### config.mk
export PLATFORM = asap7
export DESIGN_NAME = uart_rx_fifo
export DESIGN_NICKNAME = d
export VERILOG_FILES = /design/src/rtl/uart_pkg.sv /design/src/rtl/uart_sync_fifo.sv /design/src/rtl/uart_rx_fifo.sv
export SDC_FILE = /design/constraint.sdc
export NUM_CORES = 1
export LEC_CHECK = 0
export BUFFER_PORTS_ARGS = -buffer_cell BUFx2_ASAP7_75t_R
export CAP_MARGIN = 20
export CORE_MARGIN = 0.75
export CORE_UTILIZATION = 56
export CORNER = BC
export DETAILED_ROUTE_END_ITERATION = 6
export MAX_ROUTING_LAYER = M5
export PLACE_DENSITY = 0.78
export SYNTH_ARGS = -nofsm -noshare
export SYNTH_HDL_FRONTEND = slang
export SYNTH_SLANG_ARGS = --single-unit
### constraint.sdc
# times in ps, capacitances in fF
create_clock -name clk_i -period 190 [get_ports clk_i]
set_input_delay 9.5 -clock clk_i [delete_from_list [all_inputs] [get_ports clk_i]]
set_output_delay 9.5 -clock clk_i [all_outputs]
set_load 2 [all_outputs]
### src/rtl/uart_pkg.sv
// Shared UART definitions: receiver FSM states, bit-timing and parity helpers.
package uart_pkg;

  typedef enum logic [2:0] {
    IDLE,
    START,
    DATA,
    PARITY,
    STOP
  } uart_rx_state_e;

  function automatic int unsigned clocks_per_bit(int unsigned clock_frequency,
                                                 int unsigned baud_rate);
    return clock_frequency / baud_rate;
  endfunction

  // XOR of up to 9 data bits; narrower words are zero-extended by the caller.
  function automatic logic parity_of(logic [8:0] data);
    return ^data;
  endfunction

endpackage

### src/rtl/uart_sync_fifo.sv
// Synchronous FIFO with wrap-bit pointers and combinational read data at the head.
module uart_sync_fifo #(
  parameter int unsigned Width = 9,
  parameter int unsigned Depth = 4
) (
  input  logic             clk_i,
  input  logic             rst_ni,
  input  logic             push_i,
  input  logic [Width-1:0] wdata_i,
  input  logic             pop_i,
  output logic [Width-1:0] rdata_o,
  output logic             full_o,
  output logic             empty_o
);

  localparam int unsigned PtrW = $clog2(Depth);

  logic [Width-1:0] mem_q [Depth];
  logic [PtrW:0]    wr_q, rd_q;
  logic             push_ok, pop_ok;

  assign empty_o = (wr_q == rd_q);
  assign full_o  = (wr_q[PtrW] != rd_q[PtrW]) && (wr_q[PtrW-1:0] == rd_q[PtrW-1:0]);
  assign rdata_o = mem_q[rd_q[PtrW-1:0]];

  // A pop in the same cycle frees the slot, so a push into a full FIFO is accepted.
  assign pop_ok  = pop_i && !empty_o;
  assign push_ok = push_i && (!full_o || pop_ok);

  always_ff @(posedge clk_i or negedge rst_ni) begin
    if (!rst_ni) begin
      wr_q <= '0;
      rd_q <= '0;
      for (int i = 0; i < int'(Depth); i++) mem_q[i] <= '0;
    end else begin
      if (push_ok) begin
        mem_q[wr_q[PtrW-1:0]] <= wdata_i;
        wr_q                  <= wr_q + (PtrW+1)'(1);
      end
      if (pop_ok) rd_q <= rd_q + (PtrW+1)'(1);
    end
  end

endmodule

### src/rtl/uart_rx_fifo.sv
// UART receiver with mid-bit sampling and a receive FIFO on a valid/ready port.
// Optional parity bit and check compiled in with UART_RX_PARITY_EN.
module uart_rx_fifo
  import uart_pkg::*;
#(
  parameter int unsigned ClockFrequency = 12_000_000,
  parameter int unsigned BaudRate       = 9_600,
  parameter int unsigned DataBits       = 8,
  parameter int unsigned FifoDepth      = 4,
  parameter int unsigned ParityOdd      = 0
) (
  input  logic                clk_i,
  input  logic                rst_ni,
  input  logic                rx_i,
  output logic [DataBits-1:0] data_o,
  output logic                err_o,
  output logic                valid_o,
  input  logic                ready_i,
  output logic                overrun_o,
  output logic                busy_o
);

  localparam int unsigned ClocksPerBit = clocks_per_bit(ClockFrequency, BaudRate);
  localparam int unsigned CntW         = $clog2(ClocksPerBit);
  localparam int unsigned IdxW         = $clog2(DataBits);
  localparam logic [CntW-1:0] HalfLoad = CntW'(ClocksPerBit / 2 - 1);
  localparam logic [CntW-1:0] FullLoad = CntW'(ClocksPerBit - 1);
  localparam logic [IdxW-1:0] LastIdx  = IdxW'(DataBits - 1);

  uart_rx_state_e      state_q, state_d;
  logic [CntW-1:0]     cnt_q, cnt_d;
  logic [IdxW-1:0]     idx_q, idx_d;
  logic [DataBits-1:0] data_q, data_d;
  logic                wait_high_q, wait_high_d;
  logic                rx_meta_q, rx_s;
  logic                push, fifo_full, fifo_empty;
  logic                par_err_q;
  logic [DataBits:0]   push_word;

`ifdef UART_RX_PARITY_EN
  logic par_err_d;
`else
  logic unused_parity_cfg;
  assign unused_parity_cfg = 1'(ParityOdd);
  assign par_err_q         = 1'b0;
`endif

  // Two-flop synchronizer, idle-high at reset.
  always_ff @(posedge clk_i or negedge rst_ni) begin
    if (!rst_ni) begin
      rx_meta_q <= 1'b1;
      rx_s      <= 1'b1;
    end else begin
      rx_meta_q <= rx_i;
      rx_s      <= rx_meta_q;
    end
  end

  always_ff @(posedge clk_i or negedge rst_ni) begin
    if (!rst_ni) begin
      state_q     <= IDLE;
      cnt_q       <= '0;
      idx_q       <= '0;
      data_q      <= '0;
      wait_high_q <= 1'b0;
`ifdef UART_RX_PARITY_EN
      par_err_q   <= 1'b0;
`endif
    end else begin
      state_q     <= state_d;
      cnt_q       <= cnt_d;
      idx_q       <= idx_d;
      data_q      <= data_d;
      wait_high_q <= wait_high_d;
`ifdef UART_RX_PARITY_EN
      par_err_q   <= par_err_d;
`endif
    end
  end

  // Next-state and datapath; every sample happens when the bit counter expires.
  always_comb begin
    state_d     = state_q;
    cnt_d       = cnt_q;
    idx_d       = idx_q;
    data_d      = data_q;
    wait_high_d = wait_high_q;
    push        = 1'b0;
`ifdef UART_RX_PARITY_EN
    par_err_d   = par_err_q;
`endif
    if (state_q != IDLE && cnt_q != '0) cnt_d = cnt_q - CntW'(1);
    case (state_q)
      IDLE: begin
        if (wait_high_q) begin
          if (rx_s) wait_high_d = 1'b0;
        end else if (!rx_s) begin
          cnt_d   = HalfLoad;
          state_d = START;
        end
      end
      START: begin
        if (cnt_q == '0) begin
          if (rx_s) begin
            state_d = IDLE;
          end else begin
            cnt_d   = FullLoad;
            idx_d   = '0;
            state_d = DATA;
`ifdef UART_RX_PARITY_EN
            par_err_d = 1'b0;
`endif
          end
        end
      end
      DATA: begin
        if (cnt_q == '0) begin
          data_d[idx_q] = rx_s;
          cnt_d         = FullLoad;
          if (idx_q == LastIdx) begin
`ifdef UART_RX_PARITY_EN
            state_d = PARITY;
`else
            state_d = STOP;
`endif
          end else begin
            idx_d = idx_q + IdxW'(1);
          end
        end
      end
`ifdef UART_RX_PARITY_EN
      PARITY: begin
        if (cnt_q == '0) begin
          par_err_d = (parity_of(9'(data_q)) ^ rx_s) != 1'(ParityOdd);
          cnt_d     = FullLoad;
          state_d   = STOP;
        end
      end
`endif
      STOP: begin
        if (cnt_q == '0) begin
          push        = 1'b1;
          wait_high_d = !rx_s;
          state_d     = IDLE;
        end
      end
      default: state_d = IDLE;
    endcase
  end

  assign push_word = {!rx_s | par_err_q, data_q};

  uart_sync_fifo #(
    .Width (DataBits + 1),
    .Depth (FifoDepth)
  ) u_fifo (
    .clk_i   (clk_i),
    .rst_ni  (rst_ni),
    .push_i  (push),
    .wdata_i (push_word),
    .pop_i   (ready_i),
    .rdata_o ({err_o, data_o}),
    .full_o  (fifo_full),
    .empty_o (fifo_empty)
  );

  assign valid_o = !fifo_empty;
  assign busy_o  = (state_q != IDLE);

  // Drop pulse: a full FIFO can only take the frame if the head pops this cycle.
  always_ff @(posedge clk_i or negedge rst_ni) begin
    if (!rst_ni) overrun_o <= 1'b0;
    else         overrun_o <= push && fifo_full && !ready_i;
  end

endmodule
## Word level (Yosys, flattened, before mapping)

Index checks and enable logic that the tools add are counted.

- Bitwise gates (word level): 2
- Multiply operators: 0
- Divide/modulo/power cells: 0
- Reduce and logical (&&, ||, !) cells: 23
- Eq/ne operators: 15
- $add $sub $neg: 4
- Magnitude comparators: 5
- Multiplexer cells: 35
- Shift-type cells: 0

Operator list:

| kind | number |
|---|---|
| $mux 11 | 6 |
| $bwmux 36 | 1 |
| $pmux 11 s3 | 1 |
| $mux 3 | 10 |
| $mux 9 | 3 |
| $bmux 9 s2 | 1 |
| $demux 9 s2 | 1 |
| $ne 2x2->1 const B | 8 |
| $pmux 3 s4 | 1 |
| $logic_not 11->1 | 1 |
| $reduce_bool 11->1 | 1 |
| $sub 11x1->11 const B | 1 |
| $add 3x1->3 const B | 3 |
| $bwmux 8 | 1 |
| $logic_and 1x1->1 | 8 |
| $eq 3x3->1 const B | 2 |
| $ge 3x3->1 const B | 2 |
| $mux 1 | 6 |
| $not 2->3 | 2 |
| $pmux 3 s2 | 1 |
| $reduce_and 6->1 | 1 |
| $reduce_and 5->1 | 1 |
| $logic_not 1->1 | 4 |
| $lt 3x4->1 const B | 1 |
| other kinds (15) | 17 |

- Memories kept: 0
- Latch bits: 0
- Memory bits (read-only): 0
- Output and inout port bits: 12
- Bits in registers: 71
- Memory bits (writable): 0
- Input bits: 4

## Depth between registers and ports, before layout

Gate-level depths: netlist of the first run.

- Word-level depth: 6
- Depth in mapped cells: 6
- Mapped depth without buffers: 5

## Modules after synthesis

From an unflattened synthesis of the first run, not the netlist that was laid out.

- Cells, all modules: 408
- Area total of the unflattened synthesis: 57.883 sq um

By module, submodules not included:

| module | area each (sq um) | cells an instance | times used | sequential area each (sq um) |
|---|---|---|---|---|
| uart_sync_fifo | 33.884 | 248 | 1 | 15.921 |
| uart_rx_fifo | 23.999 | 160 | 1 | 10.993 |

## Worst setup path after synthesis of the first run

No wires, ideal clock.

- Path kind: reg2reg
- From: register cnt_q[3]
- To: register u_fifo.wr_q[1]
- Slack: -14.8 ps
- Period minus slack after synthesis: 204.8 ps
- Stages on the path, launching flop included: 7
- Buffers on the path: 2
- Arrival time: 190.1 ps
- Data required time: 175.3 ps
- Cells stage by stage: DFFASRHQNx1 -> AND4x1 -> BUFx6f -> AND5x2 -> BUFx12f -> AND3x4 -> OA21x2

- Word-level cells in the longest chain between the ends: 4

RTL lines:

| element | line | source |
|---|---|---|
| from (decl) | uart_rx_fifo.sv:31 | `logic [CntW-1:0] cnt_q, cnt_d;` |
| from (signal assigned) | uart_rx_fifo.sv:71 | `cnt_q <= cnt_d;` |
| $logic_not 11->1 | uart_rx_fifo.sv:141 | `if (cnt_q == '0) begin` |
| $mux 1 | uart_rx_fifo.sv:141 |  |
| $mux 1 | uart_rx_fifo.sv:93 | `case (state_q)` |
| $logic_and 1x1->1 | uart_sync_fifo.sv:28 | `assign push_ok = push_i && (!full_o \|\| pop_ok);` |
| to (signal assigned) | uart_sync_fifo.sv:38 | `wr_q <= wr_q + (PtrW+1)'(1);` |
| to (decl) | uart_sync_fifo.sv:19 | `logic [PtrW:0] wr_q, rd_q;` |

No other way between the ends.
A chain may end at the register's enable or synchronous reset.

## Final worst setup path of the first run

- From: register u_fifo.rd_q[1]
- To: register u_fifo.mem_q[30] in the netlist's numbering

- Word-level cells in the longest chain between the ends: 5
- Elaborated cells between the ends (all ways): 8
- Those cells by class: eq/ne: 2; reduce/logical: 6

RTL lines:

| element | line | source |
|---|---|---|
| from (decl) | uart_sync_fifo.sv:19 |  |
| from (signal assigned) | uart_sync_fifo.sv:40 | `if (pop_ok) rd_q <= rd_q + (PtrW+1)'(1);` |
| $eq 3x3->1 or $eq 2x2->1 (tied branches) | uart_sync_fifo.sv:22, uart_sync_fifo.sv:23 |  |
| $logic_not 1->1 or $logic_and 1x1->1 (tied branches) | uart_sync_fifo.sv:27, uart_sync_fifo.sv:23 |  |
| $logic_and 1x1->1 or $logic_not 1->1 (tied branches) | uart_sync_fifo.sv:27, uart_sync_fifo.sv:28 |  |
| $logic_or 1x1->1 * | uart_sync_fifo.sv:28 |  |
| $logic_and 1x1->1 * | uart_sync_fifo.sv:28 |  |
| to (signal, indexed assignment) | uart_sync_fifo.sv:37 | `mem_q[wr_q[PtrW-1:0]] <= wdata_i;` |
| to (decl) | uart_sync_fifo.sv:18 | `logic [Width-1:0] mem_q [Depth];` |

Mark *: on every way between the ends. The rest lies on a longest branch, timed or not.

==> run_summary.xml, run 1 <==
<?xml version="1.0" encoding="UTF-8"?>
<metrics>
  <group name="clocking">
    <metric name="cts_max_path_buffers" unit="">2</metric>
    <metric name="clock-sinks" unit="">71</metric>
    <metric name="cts_max_level" unit="">3</metric>
    <metric name="source_to_sink_clock_delay_at_the_later_pin_of_the_worst_skew_pair" unit="ps">48</metric>
    <metric name="cts_bufs_inserted" unit="">9</metric>
    <metric name="ctsRootBufferMaster" unit="">BUFx2_ASAP7_75t_R</metric>
    <metric name="tritoncts" unit="">done</metric>
    <metric name="clkSlewWorstSetupHoldPaths" unit="ps">29</metric>
  </group>
  <group name="detailed_routing">
    <metric name="first_drt_iteration_drcs" unit="">97</metric>
    <metric name="wire_length_on_m2" unit="microns">424</metric>
    <metric name="totalWireLength" unit="microns">1250</metric>
    <metric name="drc" unit="">0</metric>
    <metric name="via_per_inst" unit="">7.38</metric>
    <metric name="firstDrtPassIters" unit="">3</metric>
    <metric name="ant_nets" unit="">0</metric>
    <metric name="wl_m4" unit="microns">119</metric>
    <metric name="routed-wl-m3" unit="microns">678</metric>
    <metric name="wl_per_cell" unit="microns">2.03</metric>
    <metric name="routed-via-count" unit="">4544</metric>
  </group>
  <group name="sta">
    <metric name="hold_vio_cnt_final" unit="">0</metric>
    <metric name="report.final.setup_viol" unit="">50</metric>
    <metric name="final.setup.worst_slack" unit="ps">-21.6</metric>
    <metric name="finalCritPeriodShare" unit="%">111</metric>
    <metric name="timing.fmax" unit="MHz">4730</metric>
    <metric name="skew" unit="ps">4.56</metric>
    <metric name="worst_pin_slew" unit="ps">62.8</metric>
    <metric name="unrepaired_setup_endpoints_after_global_routing" unit="">true</metric>
    <metric name="slew-limit-headroom" unit="%">80.4</metric>
    <metric name="period_needed" unit="ps">212</metric>
    <metric name="maxSlewViolCount" unit="">0</metric>
  </group>
  <group name="worst_hold_path">
    <metric name="hold_path.class" unit="">in -&gt; reg</metric>
    <metric name="worstHoldStart" unit="">ready_i</metric>
  </group>
  <group name="floorplan">
    <metric name="placementRows" unit="">38</metric>
    <metric name="core_area" unit="sq um">106</metric>
    <metric name="initial_cell_density_of_the_core" unit="%">56.6</metric>
    <metric name="floorplan_die_height" unit="microns">11.8</metric>
    <metric name="design.die.area" unit="sq um">140</metric>
    <metric name="ios" unit="">16</metric>
    <metric name="chipWidth" unit="microns">11.8</metric>
  </group>
  <group name="flow_run">
    <metric name="max-cap-violations" unit="">0</metric>
  </group>
  <group name="final_layout">
    <metric name="fill_cells" unit="">453</metric>
    <metric name="areaGrowthSynthToFinish" unit="%">24.8</metric>
    <metric name="antenna_cells_inserted" unit="">0</metric>
    <metric name="nets" unit="">539</metric>
    <metric name="final_layout_size_suffix_gt1_share" unit="%">34.1</metric>
    <metric name="utilization" unit="%">70.7</metric>
  </group>
  <group name="power">
    <metric name="power_density" unit="mW/mm^2">19300</metric>
    <metric name="clockPowerShare" unit="%">24.1</metric>
    <metric name="power.share.combinational" unit="%">44.5</metric>
    <metric name="ir_worst_vdd" unit="uV">18700</metric>
    <metric name="power.internal" unit="mW">0.905</metric>
    <metric name="power_frac_seq" unit="%">31.4</metric>
    <metric name="power.net_switching" unit="mW">0.536</metric>
    <metric name="power_leakage" unit="nW">48.2</metric>
    <metric name="total_power" unit="mW">1.44</metric>
    <metric name="switching_share" unit="%">37.2</metric>
  </group>
  <group name="critical_path">
    <metric name="critical_path.cell_chain" unit="">BUFx3 &gt; XOR2x2 &gt; OR4x2 &gt; BUFx6f &gt; BUFx6f &gt; AND4x1 &gt; AOI21x1</metric>
    <metric name="critical-path-top-cell-by-count" unit="">BUFx6f_ASAP7_75t_R</metric>
    <metric name="worst_path_max_delay_cell" unit="">DFFASRHQNx1_ASAP7_75t_R</metric>
    <metric name="worstReg2RegStart" unit="">u_fifo.rd_q[1]</metric>
    <metric name="worst_setup_path_start_kind" unit="">flop</metric>
    <metric name="critPathMaxStageDelay" unit="ps">52</metric>
    <metric name="worst_setup_sp" unit="">u_fifo.rd_q[1]</metric>
    <metric name="timing.setup.critical_path_class" unit="">reg -&gt; reg</metric>
    <metric name="worstSetupEndpointType" unit="">flop</metric>
    <metric name="worst-endpoint-arrival" unit="ps">245</metric>
    <metric name="critical_path_required" unit="ps">224</metric>
    <metric name="critical_path.max_fanout" unit="">7</metric>
    <metric name="regToRegSetupSlack" unit="ps">-22</metric>
  </group>
  <group name="global_route">
    <metric name="grtUsagem4" unit="%">1.95</metric>
    <metric name="grt_use_m3" unit="%">24.3</metric>
    <metric name="grt_start_max_net_pins" unit="">30</metric>
    <metric name="grtUsagem2" unit="%">24.4</metric>
    <metric name="via_count_of_the_first_global_routing_pass" unit="">4060</metric>
    <metric name="grt_pass1_wl" unit="microns">1970</metric>
    <metric name="globalRoute.busiestLayer" unit="">M2</metric>
    <metric name="grt.overflow.total" unit="">0</metric>
    <metric name="grt.total_usage" unit="%">14.4</metric>
  </group>
  <group name="yosys">
    <metric name="distinct_cell_type_count_of_the_synthesized_netlist" unit="">37</metric>
    <metric name="synth_top_cells_by_count" unit="">DFFASRHQNx1_ASAP7_75t_R (71), AND4x1_ASAP7_75t_R (47), AOI21x1_ASAP7_75t_R (46)</metric>
    <metric name="synth.largest_area_cell" unit="">DFFASRHQNx1_ASAP7_75t_R</metric>
    <metric name="synth.avg_cell_area" unit="sq um">0.154</metric>
    <metric name="synth_area" unit="sq um">59.9</metric>
    <metric name="synthArstFlopShare" unit="%">100</metric>
    <metric name="synth.most_common_cell" unit="">DFFASRHQNx1_ASAP7_75t_R</metric>
    <metric name="synth_flop_cell" unit="">DFFASRHQNx1_ASAP7_75t_R</metric>
    <metric name="synth_cells" unit="">390</metric>
    <metric name="post_synth_main_area_contributors" unit="">DFFASRHQNx1_ASAP7_75t_R (45%), AOI21x1_ASAP7_75t_R (9.0%), AND4x1_ASAP7_75t_R (8.0%), OA211x2_ASAP7_75t_R (2.9%), OAI21x1_ASAP7_75t_R (2.5%)</metric>
    <metric name="post_synthesis_sequential_area_ratio" unit="%">44.9</metric>
    <metric name="synthesis.yosys.warnings" unit="">1</metric>
    <metric name="synth-seq-cells" unit="">71</metric>
    <metric name="area_share_of_the_leading_cell_type_in_the_synthesized_netlist" unit="%">44.9</metric>
  </group>
  <group name="placement">
    <metric name="detailedPlacementHpwl" unit="microns">834</metric>
    <metric name="port-buffer-count" unit="">15</metric>
    <metric name="gpl.final_weighted_congestion" unit="">0.622</metric>
  </group>
  <group name="status">
    <metric name="run_status" unit="">complete, but fails checks</metric>
    <metric name="violations" unit="">negative setup slack</metric>
  </group>
</metrics>
-- sequential cells by signal, summed over array words and instances (netlist names), 3 cells and up --
name          flops
state_q           3
data_q            8
u_fifo.rd_q       3
u_fifo.mem_q     36
idx_q             3
cnt_q            11
u_fifo.wr_q       3
-- path summary, 6_finish.rpt --
path | end | cells after the start
min in group asynchronous | data_q[1] | 5
max reg2reg | u_fifo.mem_q[30] | 7
max | u_fifo.mem_q[30] | 7
min | u_fifo.rd_q[2] | 4
max in group asynchronous | rx_meta_q | 5
min reg2reg | rx_s | 1
-- cells in the final DEF, fill, tap and decap left out, types with 4 or more instances in the layout --
cell type,instances
DFFASRHQNx1_ASAP7_75t_R,71
TIEHIx1_ASAP7_75t_R,71
BUFx3_ASAP7_75t_R,53
AND4x1_ASAP7_75t_R,46
AOI21x1_ASAP7_75t_R,46
INVx1_ASAP7_75t_R,28
BUFx2_ASAP7_75t_R,24
AO21x1_ASAP7_75t_R,16
NAND2x1_ASAP7_75t_R,15
OA211x2_ASAP7_75t_R,15
BUFx6f_ASAP7_75t_R,15
OAI21x1_ASAP7_75t_R,13
OR3x1_ASAP7_75t_R,12
OR2x2_ASAP7_75t_R,12
AND2x2_ASAP7_75t_R,11
AND3x1_ASAP7_75t_R,10
NOR2x1_ASAP7_75t_R,8
OA21x2_ASAP7_75t_R,7
OR5x1_ASAP7_75t_R,6
NAND3x2_ASAP7_75t_R,6
AND5x2_ASAP7_75t_R,5
XOR2x2_ASAP7_75t_R,4
INVx4_ASAP7_75t_R,4
XNOR2x2_ASAP7_75t_R,4
OR4x1_ASAP7_75t_R,4
-- critical path: cells and delay by family, from the launching register on --
family / cells / cell delay, ps
simple gates: 2 / 58
buf+inv: 3 / 54
flops: 1 / 52
xor+xnor: 1 / 19
compound gates: 1 / 9
-- area by class of cell --
cell class                      instances  area [sq um]  share of cell area (%)
Clock buffer                           10         0.889                    1.19
Inverter                               31          1.50                    2.01
Timing Repair Buffer                   89          9.14                    12.2
Tap cell                               76          2.22                    2.96
Tie cell                               71          3.11                    4.15
Sequential cell                        71          26.9                    36.0
Multi-Input combinational cell        262          30.5                    40.8
Clock inverter                          6         0.525                   0.702
-- per-stage QoR --
| stage | hold WS (ps) | std cells | cell area, sq um | TNS, ps | setup slack, ps |
|---|---|---|---|---|---|
| detailed placement | 10.6 | 564 | 67.5 | -2.73 | -1.25 |
| finish | 4.01 | 616 | 74.8 | -759 | -21.6 |
| global placement | 10.6 | 564 | 67.5 | 0 | 1.69 |
| global route | 1.68 | 616 | 74.8 | -953 | -23.5 |
| floorplan | -16.3 | 460 | 63.1 | -43.5 | -8.36 |
| CTS | 0.695 | 606 | 72.7 | -571 | -18.2 |
-- repair_timing --
action | in CTS | in global routing
hold buffers | 11 | 0
endpoints found under the hold margin | 75 | 0
setup endpoints to repair | 47 | 64
pin swaps | 13 | 11
gates cloned | 7 | 1
setup buffers | 8 | 12
resized for setup | 43 | 23
-- logic make-up after synthesis --
family | after synthesis | share of synthesized area, %
other | 1 | 0.0730
xor gates and xnor gates | 8 | 2.14
and+or+nand+nor | 146 | 25.8
DFF | 71 | 44.9
AOI/OAI and AO/OA | 105 | 20.3
buffers and inverters | 59 | 6.69
-- per-layer routing --
| metal | vias to the layer above | part of all wire [%] |
|---|---|---|
| M1 | 1644 | - |
| M2 | 2534 | 34 |
| M3 | 325 | 54 |
| M4 | 41 | 9.5 |
| M5 | 0 | 2.3 |
| M6 | 0 | 0 |
| M7 | - | 0 |
-- power groups by stage --
stage	clock (mW)	sequential [mW]	combinational, mW
global route	0.361	0.454	0.663
global placement	0	0.465	0.497
detailed placement	0	0.465	0.502
finish	0.347	0.452	0.642
floorplan	0	0.466	0.394
CTS	0.345	0.452	0.624
Note: power is estimated with default switching activity, not from simulation.
==> run 2: changes to the inputs <==
- HOLD_SLACK_MARGIN: not set -> 10.0
==> run_summary.xml, run 2 (same netlist as run 1, synthesis figures left out) <==
<?xml version="1.0" encoding="UTF-8"?>
<metrics>
  <group name="final_layout">
    <metric name="layout_common_cells" unit="">DFFASRHQNx1_ASAP7_75t_R (71), TIEHIx1_ASAP7_75t_R (71), BUFx3_ASAP7_75t_R (53)</metric>
    <metric name="utilization" unit="%">70.7</metric>
    <metric name="nets" unit="">541</metric>
    <metric name="largest_registers" unit="">u_fifo.mem_q: 36 flops, cnt_q: 11 flops, data_q: 8 flops</metric>
    <metric name="areaGrowthSynthToFinish" unit="%">24.9</metric>
    <metric name="final_layout_size_suffix_gt1_share" unit="%">34.3</metric>
    <metric name="registers.top_by_ff_count" unit="">u_fifo.mem_q</metric>
    <metric name="post_layout_nonfiller_instances" unit="">618</metric>
    <metric name="largest_reg_flops" unit="">36</metric>
    <metric name="antenna_cells_inserted" unit="">0</metric>
  </group>
  <group name="sta">
    <metric name="hold_vio_cnt_final" unit="">0</metric>
    <metric name="period_needed" unit="ps">210</metric>
    <metric name="skew" unit="ps">4.89</metric>
    <metric name="unrepaired_setup_endpoints_after_global_routing" unit="">true</metric>
    <metric name="slew-limit-headroom" unit="%">81.1</metric>
    <metric name="finalCritPeriodShare" unit="%">110</metric>
    <metric name="maxSlewViolCount" unit="">0</metric>
    <metric name="final.setup.worst_slack" unit="ps">-19.8</metric>
    <metric name="report.final.setup_viol" unit="">52</metric>
    <metric name="worst_pin_slew" unit="ps">60.5</metric>
    <metric name="timing.fmax" unit="MHz">4770</metric>
  </group>
  <group name="global_route">
    <metric name="via_count_of_the_first_global_routing_pass" unit="">4063</metric>
    <metric name="grt_start_max_net_pins" unit="">30</metric>
    <metric name="grt.total_usage" unit="%">14.5</metric>
    <metric name="grt.overflow.total" unit="">0</metric>
    <metric name="grt_pass1_wl" unit="microns">1980</metric>
  </group>
  <group name="detailed_routing">
    <metric name="totalWireLength" unit="microns">1250</metric>
    <metric name="ant_nets" unit="">0</metric>
    <metric name="via_per_inst" unit="">7.28</metric>
    <metric name="first_drt_iteration_drcs" unit="">90</metric>
    <metric name="firstDrtPassIters" unit="">4</metric>
    <metric name="routed-via-count" unit="">4499</metric>
    <metric name="drc" unit="">0</metric>
    <metric name="wl_per_cell" unit="microns">2.03</metric>
  </group>
  <group name="worst_hold_path">
    <metric name="hold_path.class" unit="">in -&gt; async</metric>
  </group>
  <group name="placement">
    <metric name="numPlacedInstances" unit="">564</metric>
    <metric name="detailedPlacementHpwl" unit="microns">834</metric>
    <metric name="port-buffer-count" unit="">15</metric>
    <metric name="post-place-ws" unit="ps">-1.25</metric>
    <metric name="gpl.final_weighted_congestion" unit="">0.622</metric>
  </group>
  <group name="critical_path">
    <metric name="critical_path_required" unit="ps">224</metric>
    <metric name="critical-path-top-cell-by-count" unit="">BUFx6f_ASAP7_75t_R</metric>
    <metric name="critical_path.max_fanout" unit="">7</metric>
    <metric name="worst_path_max_delay_cell" unit="">DFFASRHQNx1_ASAP7_75t_R</metric>
    <metric name="worst-endpoint-arrival" unit="ps">244</metric>
    <metric name="critPathMaxStageDelay" unit="ps">51</metric>
    <metric name="timing.setup.critical_path_class" unit="">reg -&gt; reg</metric>
    <metric name="regToRegSetupSlack" unit="ps">-20</metric>
    <metric name="critical_path.cell_chain" unit="">BUFx3 &gt; XOR2x2 &gt; OR4x2 &gt; BUFx6f &gt; BUFx6f &gt; AND4x1 &gt; AOI21x1</metric>
    <metric name="worst_setup_path_start_kind" unit="">flop</metric>
    <metric name="worstSetupEndpointType" unit="">flop</metric>
  </group>
  <group name="floorplan">
    <metric name="placementRows" unit="">38</metric>
    <metric name="floorplan_die_height" unit="microns">11.8</metric>
    <metric name="core_area" unit="sq um">106</metric>
    <metric name="ios" unit="">16</metric>
    <metric name="chipWidth" unit="microns">11.8</metric>
    <metric name="design.die.area" unit="sq um">140</metric>
    <metric name="initial_cell_density_of_the_core" unit="%">56.6</metric>
  </group>
  <group name="power">
    <metric name="power.internal" unit="mW">0.905</metric>
    <metric name="ir_worst_vdd" unit="uV">20700</metric>
    <metric name="power_frac_seq" unit="%">31.3</metric>
    <metric name="power_leakage" unit="nW">48.0</metric>
    <metric name="power.net_switching" unit="mW">0.538</metric>
    <metric name="power.share.combinational" unit="%">44.6</metric>
    <metric name="power_density" unit="mW/mm^2">19300</metric>
    <metric name="switching_share" unit="%">37.3</metric>
    <metric name="clockPowerShare" unit="%">24.1</metric>
    <metric name="total_power" unit="mW">1.44</metric>
  </group>
  <group name="clocking">
    <metric name="clock-sinks" unit="">71</metric>
    <metric name="ctsRootBufferMaster" unit="">BUFx2_ASAP7_75t_R</metric>
    <metric name="cts_bufs_inserted" unit="">9</metric>
    <metric name="clkSlewWorstSetupHoldPaths" unit="ps">30</metric>
    <metric name="tritoncts" unit="">done</metric>
    <metric name="source_to_sink_clock_delay_at_the_later_pin_of_the_worst_skew_pair" unit="ps">49</metric>
    <metric name="cts_max_path_buffers" unit="">2</metric>
    <metric name="cts_max_level" unit="">3</metric>
  </group>
  <group name="status">
    <metric name="run_status" unit="">complete, but fails checks</metric>
    <metric name="violations" unit="">negative setup slack</metric>
  </group>
  <group name="flow_run">
    <metric name="max-cap-violations" unit="">0</metric>
  </group>
</metrics>
==> run 2: cell types whose count changed in the layout (fill, tap and decap cells not counted) <==
| cell | change |
|---|---|
| BUFx2_ASAP7_75t_R | +3 |
| BUFx4f_ASAP7_75t_R | +1 |
| BUFx6f_ASAP7_75t_R | -2 |
==> run 2: final cells by class <==
cell class	instances	area [sq um]
Clock inverter	6	0.525
Fill cell	450	31.0
Tie cell	71	3.11
Tap cell	76	2.22
Multi-Input combinational cell	262	30.5
Clock buffer	10	0.889
Sequential cell	71	26.9
Inverter	31	1.50
Timing Repair Buffer	91	9.19
==> run 2: power groups by stage <==
stage / sequential [mW] / clock, mW / combinational (mW)
floorplan: 0.466 / 0 / 0.394
global placement: 0.465 / 0 / 0.497
detailed placement: 0.465 / 0 / 0.502
CTS: 0.452 / 0.345 / 0.629
global route: 0.453 / 0.362 / 0.664
finish: 0.452 / 0.348 / 0.643
==> run 2: per-layer routing <==
metal  track usage [%]  wire length (microns)  vias up  part of all wire, %
M7                   -                      0        -                    0
M6                   -                      0        0                    0
M5                2.90                     26        0                  2.1
M4                1.83                    117       36                  9.3
M3                24.4                    688      324                   55
M2                24.8                    421     2491                   34
M1                   -                      -     1648                    -
==> run 2: timing repair <==
action / 4_1_cts / 5_1_grt
hold buffers: 14 / 0
pin swaps: 13 / 12
resized for setup: 43 / 22
gates cloned: 7 / 1
hold endpoints to repair: 75 / 0
setup buffers: 8 / 11
endpoints found under the setup margin: 47 / 64
==> run 2: stage by stage <==
stage | hold WS (ps) | area (sq um) | setup TNS (ps)
floorplan | -16.3 | 63.1 | -43.5
global placement | 10.6 | 67.5 | 0
detailed placement | 10.6 | 67.5 | -2.73
CTS | 15.4 | 72.9 | -571
global route | 15.3 | 74.8 | -855
finish | 15.5 | 74.8 | -718
==> run 2: final timing paths <==
kind / startpoint / end / cells past startpoint
max: u_fifo.rd_q[1] / u_fifo.mem_q[30] / 7
min in group clk_i: rx_i / rx_meta_q / 6
max reg2reg: u_fifo.rd_q[1] / u_fifo.mem_q[30] / 7
min: rst_ni / u_fifo.mem_q[29] / 6
min reg2reg: rx_meta_q / rx_s / 1
max in group asynchronous: rst_ni / rx_s / 7
==> run 2: critical path: cells and delay by family (launching register included) <==
family,cells,cell delay (ps)
flops,1,51
compound gates,1,9
xor+xnor,1,19
buf+inv,3,53
simple gates,2,57
